File: config.mk
export PLATFORM = ihp-sg13g2
export DESIGN_NAME = cla2_serial_sequencer
export DESIGN_NICKNAME = d
export VERILOG_FILES = /design/src/rtl/cla2_serial_sequencer.sv
export SDC_FILE = /design/constraint.sdc
export NUM_CORES = 1
export LEC_CHECK = 0
export BUFFER_PORTS_ARGS = -buffer_cell sg13g2_buf_2
export CAP_MARGIN = 20
export CELL_PAD_IN_SITES_DETAIL_PLACEMENT = 1
export CELL_PAD_IN_SITES_GLOBAL_PLACEMENT = 1
export CORE_AREA = 18 18 105 108
export DETAILED_ROUTE_END_ITERATION = 7
export DIE_AREA = 0 0 123 126
export PLACE_DENSITY = 0.64
export SLEW_MARGIN = 5
export SYNTH_ARGS = -nofsm -noshare
export SYNTH_HDL_FRONTEND = slang
export SYNTH_SLANG_ARGS = --single-unit
File: constraint.sdc
create_clock -name clk -period 1.7 [get_ports clk]
set_input_delay 0.17 -clock clk [delete_from_list [all_inputs] [get_ports clk]]
set_output_delay 0.17 -clock clk [all_outputs]
set_load 0.02 [all_outputs]
File: src/rtl/cla2_serial_sequencer.sv
// Multi-cycle W-bit adder: one 2-bit carry-lookahead slice per cycle, LSB slice first.
// Optional signed-overflow output enabled by defining CLA2_SEQ_OVF_EN.
module cla2_serial_sequencer #(
    parameter int W = 8,
    localparam int CW = (W / 2 > 1) ? $clog2(W / 2) : 1
) (
    input  logic         clk,
    input  logic         rst_n,
    input  logic         start,
    input  logic [W-1:0] a,
    input  logic [W-1:0] b,
    input  logic         cin,
    output logic         busy,
    output logic         done,
    output logic [W-1:0] sum,
    output logic         cout
`ifdef CLA2_SEQ_OVF_EN
    ,
    output logic         ovf
`endif
);

    typedef enum logic [1:0] {
        IDLE = 2'd0,
        RUN  = 2'd1,
        DONE = 2'd2
    } state_t;

    state_t        state;
    state_t        state_nxt;
    logic [CW-1:0] cnt;
    logic          carry;
    logic [W-1:0]  a_r;
    logic [W-1:0]  b_r;

    logic          accept;
    logic          last;
    logic [1:0]    a_sl;
    logic [1:0]    b_sl;
    logic [1:0]    g;
    logic [1:0]    p;
    logic          c1;
    logic          c2;

    // DONE accepts a new start just like IDLE, giving back-to-back operation.
    assign accept = start && ((state == IDLE) || (state == DONE));
    assign last   = (cnt == CW'(W / 2 - 1));

    assign a_sl = a_r[{cnt, 1'b0} +: 2];
    assign b_sl = b_r[{cnt, 1'b0} +: 2];
    assign g    = a_sl & b_sl;
    assign p    = a_sl ^ b_sl;
    assign c1   = g[0] | (p[0] & carry);
    assign c2   = g[1] | (p[1] & c1);

    assign busy = (state == RUN);
    assign done = (state == DONE);

    always_ff @(posedge clk) begin
        if (!rst_n) begin
            state <= IDLE;
        end else begin
            state <= state_nxt;
        end
    end

    always_comb begin
        state_nxt = state;
        case (state)
            IDLE:    state_nxt = start ? RUN : IDLE;
            RUN:     state_nxt = last ? DONE : RUN;
            DONE:    state_nxt = start ? RUN : IDLE;
            default: state_nxt = IDLE;
        endcase
    end

    always_ff @(posedge clk) begin
        if (!rst_n) begin
            cnt   <= '0;
            carry <= 1'b0;
            a_r   <= '0;
            b_r   <= '0;
            sum   <= '0;
            cout  <= 1'b0;
`ifdef CLA2_SEQ_OVF_EN
            ovf   <= 1'b0;
`endif
        end else if (accept) begin
            a_r   <= a;
            b_r   <= b;
            carry <= cin;
            cnt   <= '0;
            sum   <= '0;
            cout  <= 1'b0;
`ifdef CLA2_SEQ_OVF_EN
            ovf   <= 1'b0;
`endif
        end else if (state == RUN) begin
            sum[{cnt, 1'b0} +: 2] <= {p[1] ^ c1, p[0] ^ carry};
            carry <= c2;
            if (last) begin
                cout <= c2;
`ifdef CLA2_SEQ_OVF_EN
                // Carry into the MSB differs from carry out of it on signed overflow.
                ovf  <= c1 ^ c2;
`endif
            end else begin
                cnt <= cnt + 1'b1;
            end
        end
    end

endmodule
=== After elaboration in Yosys (flattened, before gate mapping) ===
Cells that the tools add are included.

* Register bits: 30
* Input bits: 20
* Output and inout port bits: 11
* Word-level logic and storage cells: 40

* Add/subtract/negate cells: 2
* Eq/ne operators: 3
* Shift operators: 4
* Mux-type cells: 6
* Bitwise operators: 10
* Reductions and logical operators: 8

{| class="wikitable"
|+ Operators by type and width
! operator !! number
|-
| $shiftx 8x4->2 || 2
|-
| $bwmux 8 || 1
|-
| $shift 2x5->8 const A || 1
|-
| $shiftx 2x5->8 || 1
|-
| $neg 3->5 || 1
|-
| $eq 2x2->1 const B || 2
|-
| $pmux 2 s2 || 1
|-
| $reduce_and 2->1 || 2
|-
| $reduce_or 2->1 || 2
|-
| $mux 1 || 3
|-
| $add 2x1->2 const B || 1
|-
| $and 1x1->1 || 2
|-
| $and 2x2->2 || 1
|-
| $eq 2x1->1 const B || 1
|-
| $logic_not 2->1 || 1
|-
| $mux 2 || 1
|-
| $not 1->1 || 2
|-
| $or 1x1->1 || 2
|-
| $reduce_bool 2->1 || 1
|-
| $xor 1x1->1 || 2
|-
| $xor 2x2->2 || 1
|-
| $logic_and 1x1->1 || 1
|-
| $logic_or 1x1->1 || 1
|}

=== Longest topological paths before layout ===
Gate-level depths: netlist of the first run.

* Depth in word-level cells: 8
* Gate-level depth with buffers: 6
* Gate-level depth less buffers: 6

=== Worst setup path before layout of the first run ===
No wires, ideal clock.

* Path type: register to register
* From: reg cnt[0]
* To: reg sum[5]
* Library setup time: 126 ps
* Arrival: 966 ps
* Path slack: 608 ps
* Cell stages (with the launch flop): 7
* Path buffers: 1
* Clock period less this slack: 1,092 ps
* Path through: dfrbpq_1 -> buf_16 -> mux4_1 -> nor2_1 -> or3_2 -> nand4_1 -> a21oi_1

* Cells in the longest elaborated chain, start to end: 7
* Elaborated cells between the ends (all ways): 12
* Those cells by class: add/sub (1); shift (4); mux (1); bitwise (6)

{| class="wikitable"
|+ RTL lines
! item !! line !! RTL
|-
| from (decl) || 31 || <nowiki>logic [CW-1:0] cnt;</nowiki>
|-
| from (signal assigned) || 108 || <nowiki>cnt <= cnt + 1'b1;</nowiki>
|-
| $shiftx 8x4->2 (on tied branches) || 49, 50 ||
|-
| $xor 2x2->2 || 52 || <nowiki>assign p = a_sl ^ b_sl;</nowiki>
|-
| $and 1x1->1 || 53 || <nowiki>assign c1 = g[0] | (p[0] & carry);</nowiki>
|-
| $or 1x1->1 || 53 ||
|-
| $xor 1x1->1 || 99 || <nowiki>sum[{cnt, 1'b0} +: 2] <= {p[1] ^ c1, p[0] ^ carry};</nowiki>
|-
| $shiftx 2x5->8 || 99 ||
|-
| $bwmux 8 * || 99 ||
|-
| to (signal, indexed assignment) || 99 ||
|-
| to (decl) || 15 || <nowiki>output logic [W-1:0] sum,</nowiki>
|}

Every way passes the cells marked *; elsewhere a longest branch is shown, timed or not.
A chain may end at the register's enable or synchronous reset.

=== Final worst setup path of the first run ===
Same ends and word-level chain as after synthesis.

==> impl_metrics.tcl, run 1 <==
set metrics [dict create \
    fp-row-count 23 \
    fin_skew_ps 5.222 \
    cp.buffers_inverters 1 \
    antenna_found_initial 0 \
    r2r-end "sum[5]" \
    worst_pin_slew_ps 299.8 \
    cap_viol_max_count 0 \
    yosysSeqAreaShare_pct 55.29 \
    die_area_mm2 0.01550 \
    critPathCaptureType "register" \
    seqPwrFrac_pct 67.2 \
    cts_buffers 9 \
    nFillCells 558 \
    p_leak_nw 255.8 \
    worstSetupPathType "reg2reg" \
    die_y_um 126 \
    crit_path_end "sum[5]" \
    p_comb_share_pct 8.1 \
    yosys.area.top_type "dfrbpq_1" \
    setup_violations 0 \
    syn_inst 153 \
    path_depth 6 \
    grt_max_degree 9 \
    power_switching_mw 0.2531 \
    gr-total-overflow 0 \
    drc 0 \
    fin_tns_setup_ps 0 \
    drt_wl_total_mm 5.016 \
    port_buffers 30 \
    via_count 1179 \
    path_cells "buf_1 > mux4_1 > xnor2_1 > o21ai_1 > nand4_1 > a21oi_1" \
    top_layer_used "Metal4" \
    fp.dieW_um 123 \
    p_int_mw 1.237 \
    crit_family "multiplexers" \
    cts.htree.levels 3 \
    fin_crit_sh_pct 81.51 \
    status "completed" \
    min_period_ps 1386 \
    core-area_mm2 0.007512 \
    synth.most_common_cell "nand2_1" \
    vdd_drop_max_mv 3.128 \
    slowest_stage "mux4_1" \
    cp_max_fo 7 \
    cts_tree "built" \
    clock_latency_ps 230 \
    drv_fanout 0 \
    drt_pass1_iterations 5 \
    cts_resized 0 \
    post-cts-setup-buffer-count 0 \
    clockRootBuffer "buf_4" \
    wl_metal2_mm 3.051 \
    synthFlopType "dfrbpq_1" \
    synth_area_leaders "dfrbpq_1, nand2_1, a21oi_1" \
    drt_iter0_markers 80 \
    critPathMaxStageDelay_ps 310 \
    layout-drive-gt1-share_pct 18.22 \
    r2r_cells 6 \
    finalPower_mw 1.490 \
    clock_path_buffers 2 \
    hold_buffers 0 \
    grt_pass1_wl_mm 8.265 \
    hp-class "in2reg" \
    slew_viol_final 0 \
    netlist_top_cells_count "nand2_1, dfrbpq_1, a21oi_1, nor2_1, buf_1" \
    critPathLaunchType "register" \
    multi_input_area_mm2 0.001061 \
    drtAntennaViolNets 0 \
    final_nets 245 \
    final_hold_viol_count 0 \
    startpoint "cnt[0]" \
    yosys_warnings 1 \
    rsz0062_at_grt "false" \
    synth_top_area_share_pct 55.29 \
    regToRegSetupSlack_ps 310 \
    place_congestion 0.4733 \
    arrival_ps 1490 \
    fmax_mhz 721.6 \
    grt_pass1_vias 1303 \
    r2r-start "cnt[0]" \
    hpwl_mm 4.094 \
    regArea_mm2 0.001470 \
    areaGrowthSynthToFinish_pct 22.53 \
    post_synth.cell_area_avg_um2 17.37 \
    syn-cell-area_mm2 0.002658 \
    clkPwrFrac_pct 24.6 \
    p_sw_share_pct 16.99 \
    synth_cell_types 21 \
    n_antenna_cell 0 \
    initial_core_util_pct 35.39 \
    crit_required_ps 1800 \
    viasPerCell 5.240 \
    wl_per_cell_um 22.29 \
    wl_metal4_um 20 \
    gr-usage-all-layers_pct 4.992 \
    relSlewSlack_pct 88.04 \
    ys_ff_latch 30 \
    clkSinkCount 30 \
    taps 0 \
    wl_metal3_mm 1.945 \
    ioPinCount 31 \
    path_clk_slew_ps 40 \
    cellPowerDensity_mw_per_mm2 457.6 \
]
## cells by family after synthesis
logic type,Yosys count,synth area share (%)
multiplexers,4,5.734
buffers and inverters,12,4.505
other,1,0.2730
XOR/XNOR,3,1.638
AND/OR/NAND/NOR,68,20.27
AO/OA/AOI/OAI,35,12.28
flip-flops,30,55.29
## stage by stage
step / setup WS [ps] / instances / hold slack [ps] / instance area [um2] / utilization, %
after floorplan: 608.0 / 182 / 254.6 / 2869 / -
after global placement: 400.0 / 214 / 288.4 / 3115 / 41.47
after detailed placement: 314.5 / 214 / 290.0 / 3115 / 41.47
after CTS: 304.2 / 225 / 100.7 / 3257 / 43.36
after global routing: 206.0 / 225 / 90.99 / 3257 / 43.36
final: 314.2 / 225 / 109.7 / 3257 / 43.36
## how the worst min path moves through the flow
stage	start	to	slack (ps)	cells after the start
final	rst_n	state[0]	110	3
after floorplan	rst_n	state[0]	250	2
after detailed placement	sum[5]	sum[5]	290	2
after CTS	rst_n	state[0]	100	3
after global placement	sum[4]	sum[4]	290	2
after global routing	b[2]	b_r[2]	90	3
## final cells by class
cell class | count | area share (%)
flip-flops and latches | 30 | 45.13
multi-input cells | 110 | 32.59
repair buffers | 40 | 10.58
clock buffers | 9 | 4.011
clock inverters | 2 | 0.3343
inverters | 4 | 0.6685
tie cells | 30 | 6.685
## power groups by stage
stage               combinational, mW  sequential [mW]  clock (mW)
finish                          0.121             1.00       0.367
global route                    0.139             1.00       0.413
CTS                             0.122             1.00       0.380
detailed placement              0.122             1.01           0
global placement                0.119             1.01           0
floorplan                      0.0876             1.01           0
## placed cells by master (no fill, tap or decap)
cell type	Yosys	layout
buf_4	0	9
nand2_1	41	41
or3_2	1	1
tiehi	1	30
nand3b_1	2	2
mux4_1	4	4
nand2b_1	5	5
nor3_1	2	2
buf_1	6	10
inv_1	4	6
a21oi_2	1	1
a22oi_1	2	2
nand4_1	1	1
xnor2_1	3	3
nor2_1	10	10
nor2b_1	3	3
dfrbpq_1	30	30
nand3_1	3	3
o21ai_1	5	5
buf_2	1	30
a21oi_1	27	27
## worst register-to-register path, stage delays in order, from the launching register on
cell	delay, ps
dfrbpq_1	270
buf_1	210
mux4_1	310
xnor2_1	130
o21ai_1	100
nand4_1	160
a21oi_1	80
## per-layer routing
layer   vias up  track usage (%)
Metal3        8            6.876
Metal5        -                0
Metal4        0                0
Metal1      656                -
Metal2      515            14.13
## registers in the layout, indices dropped and copies added (netlist names)
register / count
a_r: 8
b_r: 8
sum: 8
cnt: 2
state: 2
carry: 1
cout: 1
(Power assumes the default switching activity.)
==> run 2: changes to the inputs <==
--- a/config.mk
+++ b/config.mk
@@ -12,7 +12,7 @@
 export CORE_AREA = 18 18 105 108
 export DETAILED_ROUTE_END_ITERATION = 7
 export DIE_AREA = 0 0 123 126
-export PLACE_DENSITY = 0.64
+export PLACE_DENSITY = 0.67
 export SLEW_MARGIN = 5
 export SYNTH_ARGS = -nofsm -noshare
 export SYNTH_HDL_FRONTEND = slang
==> constraint.sdc (replaced) <==
create_clock -name clk -period 1.2 [get_ports clk]
set_input_delay 0.12 -clock clk [delete_from_list [all_inputs] [get_ports clk]]
set_output_delay 0.12 -clock clk [all_outputs]
set_load 0.02 [all_outputs]
==> run 2 against run 1 <==
Sequential cell count did not move. Register-to-register slack got worse by 270 ps. Count of clock-buffer cells in the layout did not move. Setup slack got worse by 270 ps. Final area rose by 2.6%. Sequential power rose by 42%. Clock skew fell by 1.1 ps. Largest power group unchanged.
==> impl_metrics.tcl, run 2 (synthesis gave the netlist of run 1 again) <==
set metrics [dict create \
    drt_iter0_markers 90 \
    drt_pass1_iterations 4 \
    path_clk_slew_ps 40 \
    grt_pass1_wl_mm 8.719 \
    fin_skew_ps 4.147 \
    clock_latency_ps 220 \
    nFillCells 542 \
    areaGrowthSynthToFinish_pct 25.73 \
    critPathLaunchType "register" \
    place_congestion 0.4885 \
    drtAntennaViolNets 0 \
    taps 0 \
    p_sw_share_pct 17.32 \
    drv_fanout 0 \
    cts.htree.levels 3 \
    layout-drive-gt1-share_pct 20.51 \
    arrival_ps 1250 \
    final_common_cell "nand2_1" \
    hpwl_mm 4.252 \
    critPathCaptureType "register" \
    core-area_mm2 0.007512 \
    setup_violations 0 \
    fp-row-count 23 \
    cap_viol_max_count 0 \
    via_count 1238 \
    n_antenna_cell 0 \
    placed_area_mm2 0.003148 \
    min_period_ps 1155 \
    worstSetupPathType "reg2reg" \
    grtUsagemetal4_pct 0.06158 \
    drt_wl_total_mm 5.374 \
    gr-usage-all-layers_pct 5.123 \
    grt_use_metal3_pct 7.078 \
    grt_pass1_vias 1353 \
    slew_viol_final 0 \
    reg_top3 "a_r: 8 flops, b_r: 8 flops, sum: 8 flops" \
    fp.dieW_um 123 \
    clockRootBuffer "buf_4" \
    viasPerCell 5.291 \
    fmax_mhz 865.9 \
    cellPowerDensity_mw_per_mm2 637.7 \
    wl_per_cell_um 22.97 \
    hold_buffers 0 \
    rsz0062_at_grt "true" \
    grt_max_degree 9 \
    final_nets 254 \
    fin_cells 234 \
    p_comb_share_pct 8.7 \
    p_leak_nw 251.5 \
    ioPinCount 31 \
    gr-total-overflow 0 \
    final_cell_mix "nand2_1, buf_2, tiehi" \
    clkSinkCount 30 \
    hp-class "in2reg" \
    vdd_drop_max_mv 5.793 \
    relSlewSlack_pct 89.81 \
    die_area_mm2 0.01550 \
    seqPwrFrac_pct 66.7 \
    fin_crit_sh_pct 96.23 \
    fin_area_mm2 0.003342 \
    finalPower_mw 2.131 \
    cts_buffers 9 \
    drc 0 \
    crit_required_ps 1300 \
    die_y_um 126 \
    dp_cells 218 \
    final_hold_viol_count 0 \
    clock_path_buffers 2 \
    power_switching_mw 0.3692 \
    antenna_found_initial 0 \
    worst_pin_slew_ps 255.5 \
    final_util_pct 44.49 \
    gr-usage-metal2_pct 14.41 \
    top_usage_layer "Metal2" \
    p_int_mw 1.762 \
    cp_max_fo 5 \
    port_buffers 30 \
    initial_core_util_pct 35.39 \
    cts_tree "built" \
    status "completed" \
    clkPwrFrac_pct 24.6 \
]
## run 2: cell count changes in the layout (fill, tap and decap cells not counted), moves of 2 or more
cell    delta
nor2_2     +2
buf_1      +6
nor2_1     -2
buf_2      +3
## run 2: per-stage QoR
step / hold slack (ps) / setup TNS (ps) / setup WS, ps
4_1_cts: 60.65 / 0 / 20.73
5_1_grt: 55.03 / -312.3 / -62.52
2_1_floorplan: 204.6 / 0 / 108.0
3_3_place_gp: 289.0 / 0 / 24.43
6_report: 64.95 / 0 / 45.19
3_5_place_dp: 292.7 / -156.4 / -44.35
## run 2: per-layer routing
layer | wire length [um] | up-vias
Metal3 | 2041 | 10
Metal4 | 79 | 0
Metal5 | 0 | -
Metal2 | 3253 | 551
Metal1 | - | 677
## run 2: layout make-up
class | count | area (um2) | area share, %
clock buffers | 9 | 130.6 | 3.909
repair buffers | 49 | 415.5 | 12.43
flip-flops and latches | 30 | 1471 | 44.03
inverters | 4 | 21.77 | 0.6515
multi-input cells | 110 | 1074 | 32.14
clock inverters | 2 | 10.89 | 0.3257
tie cells | 30 | 217.7 | 6.515
## run 2: final timing paths
| check | slack (ps) | startpoint | cells past startpoint | to |
|---|---|---|---|---|
| worst max-delay path | 50 | cnt[0] | 6 | carry |
| worst min register to register | 300 | a_r[7] | 2 | a_r[7] |
| worst min-delay path | 60 | a[0] | 3 | a_r[0] |
| worst max register to register | 50 | cnt[0] | 6 | carry |
## run 2: timing repair
item,in CTS,in global routing
pin swaps,0,7
resized for setup,1,3
setup endpoints to repair,8,6
setup buffers,0,5
## run 2: worst max-delay path, stage by stage, from the launching register on
cell and delay [ps]:
dfrbpq_2 230, mux4_1 280, a21oi_2 100, buf_1 90, o21ai_1 140, nand3b_1 120, a21oi_1 80
## run 2: power groups by stage
stage               combinational (mW)  clock, mW  sequential, mW
global route                     0.210      0.585            1.42
detailed placement               0.175          0            1.44
global placement                 0.167          0            1.43
floorplan                        0.124          0            1.43
finish                           0.186      0.524            1.42
CTS                              0.175      0.539            1.42
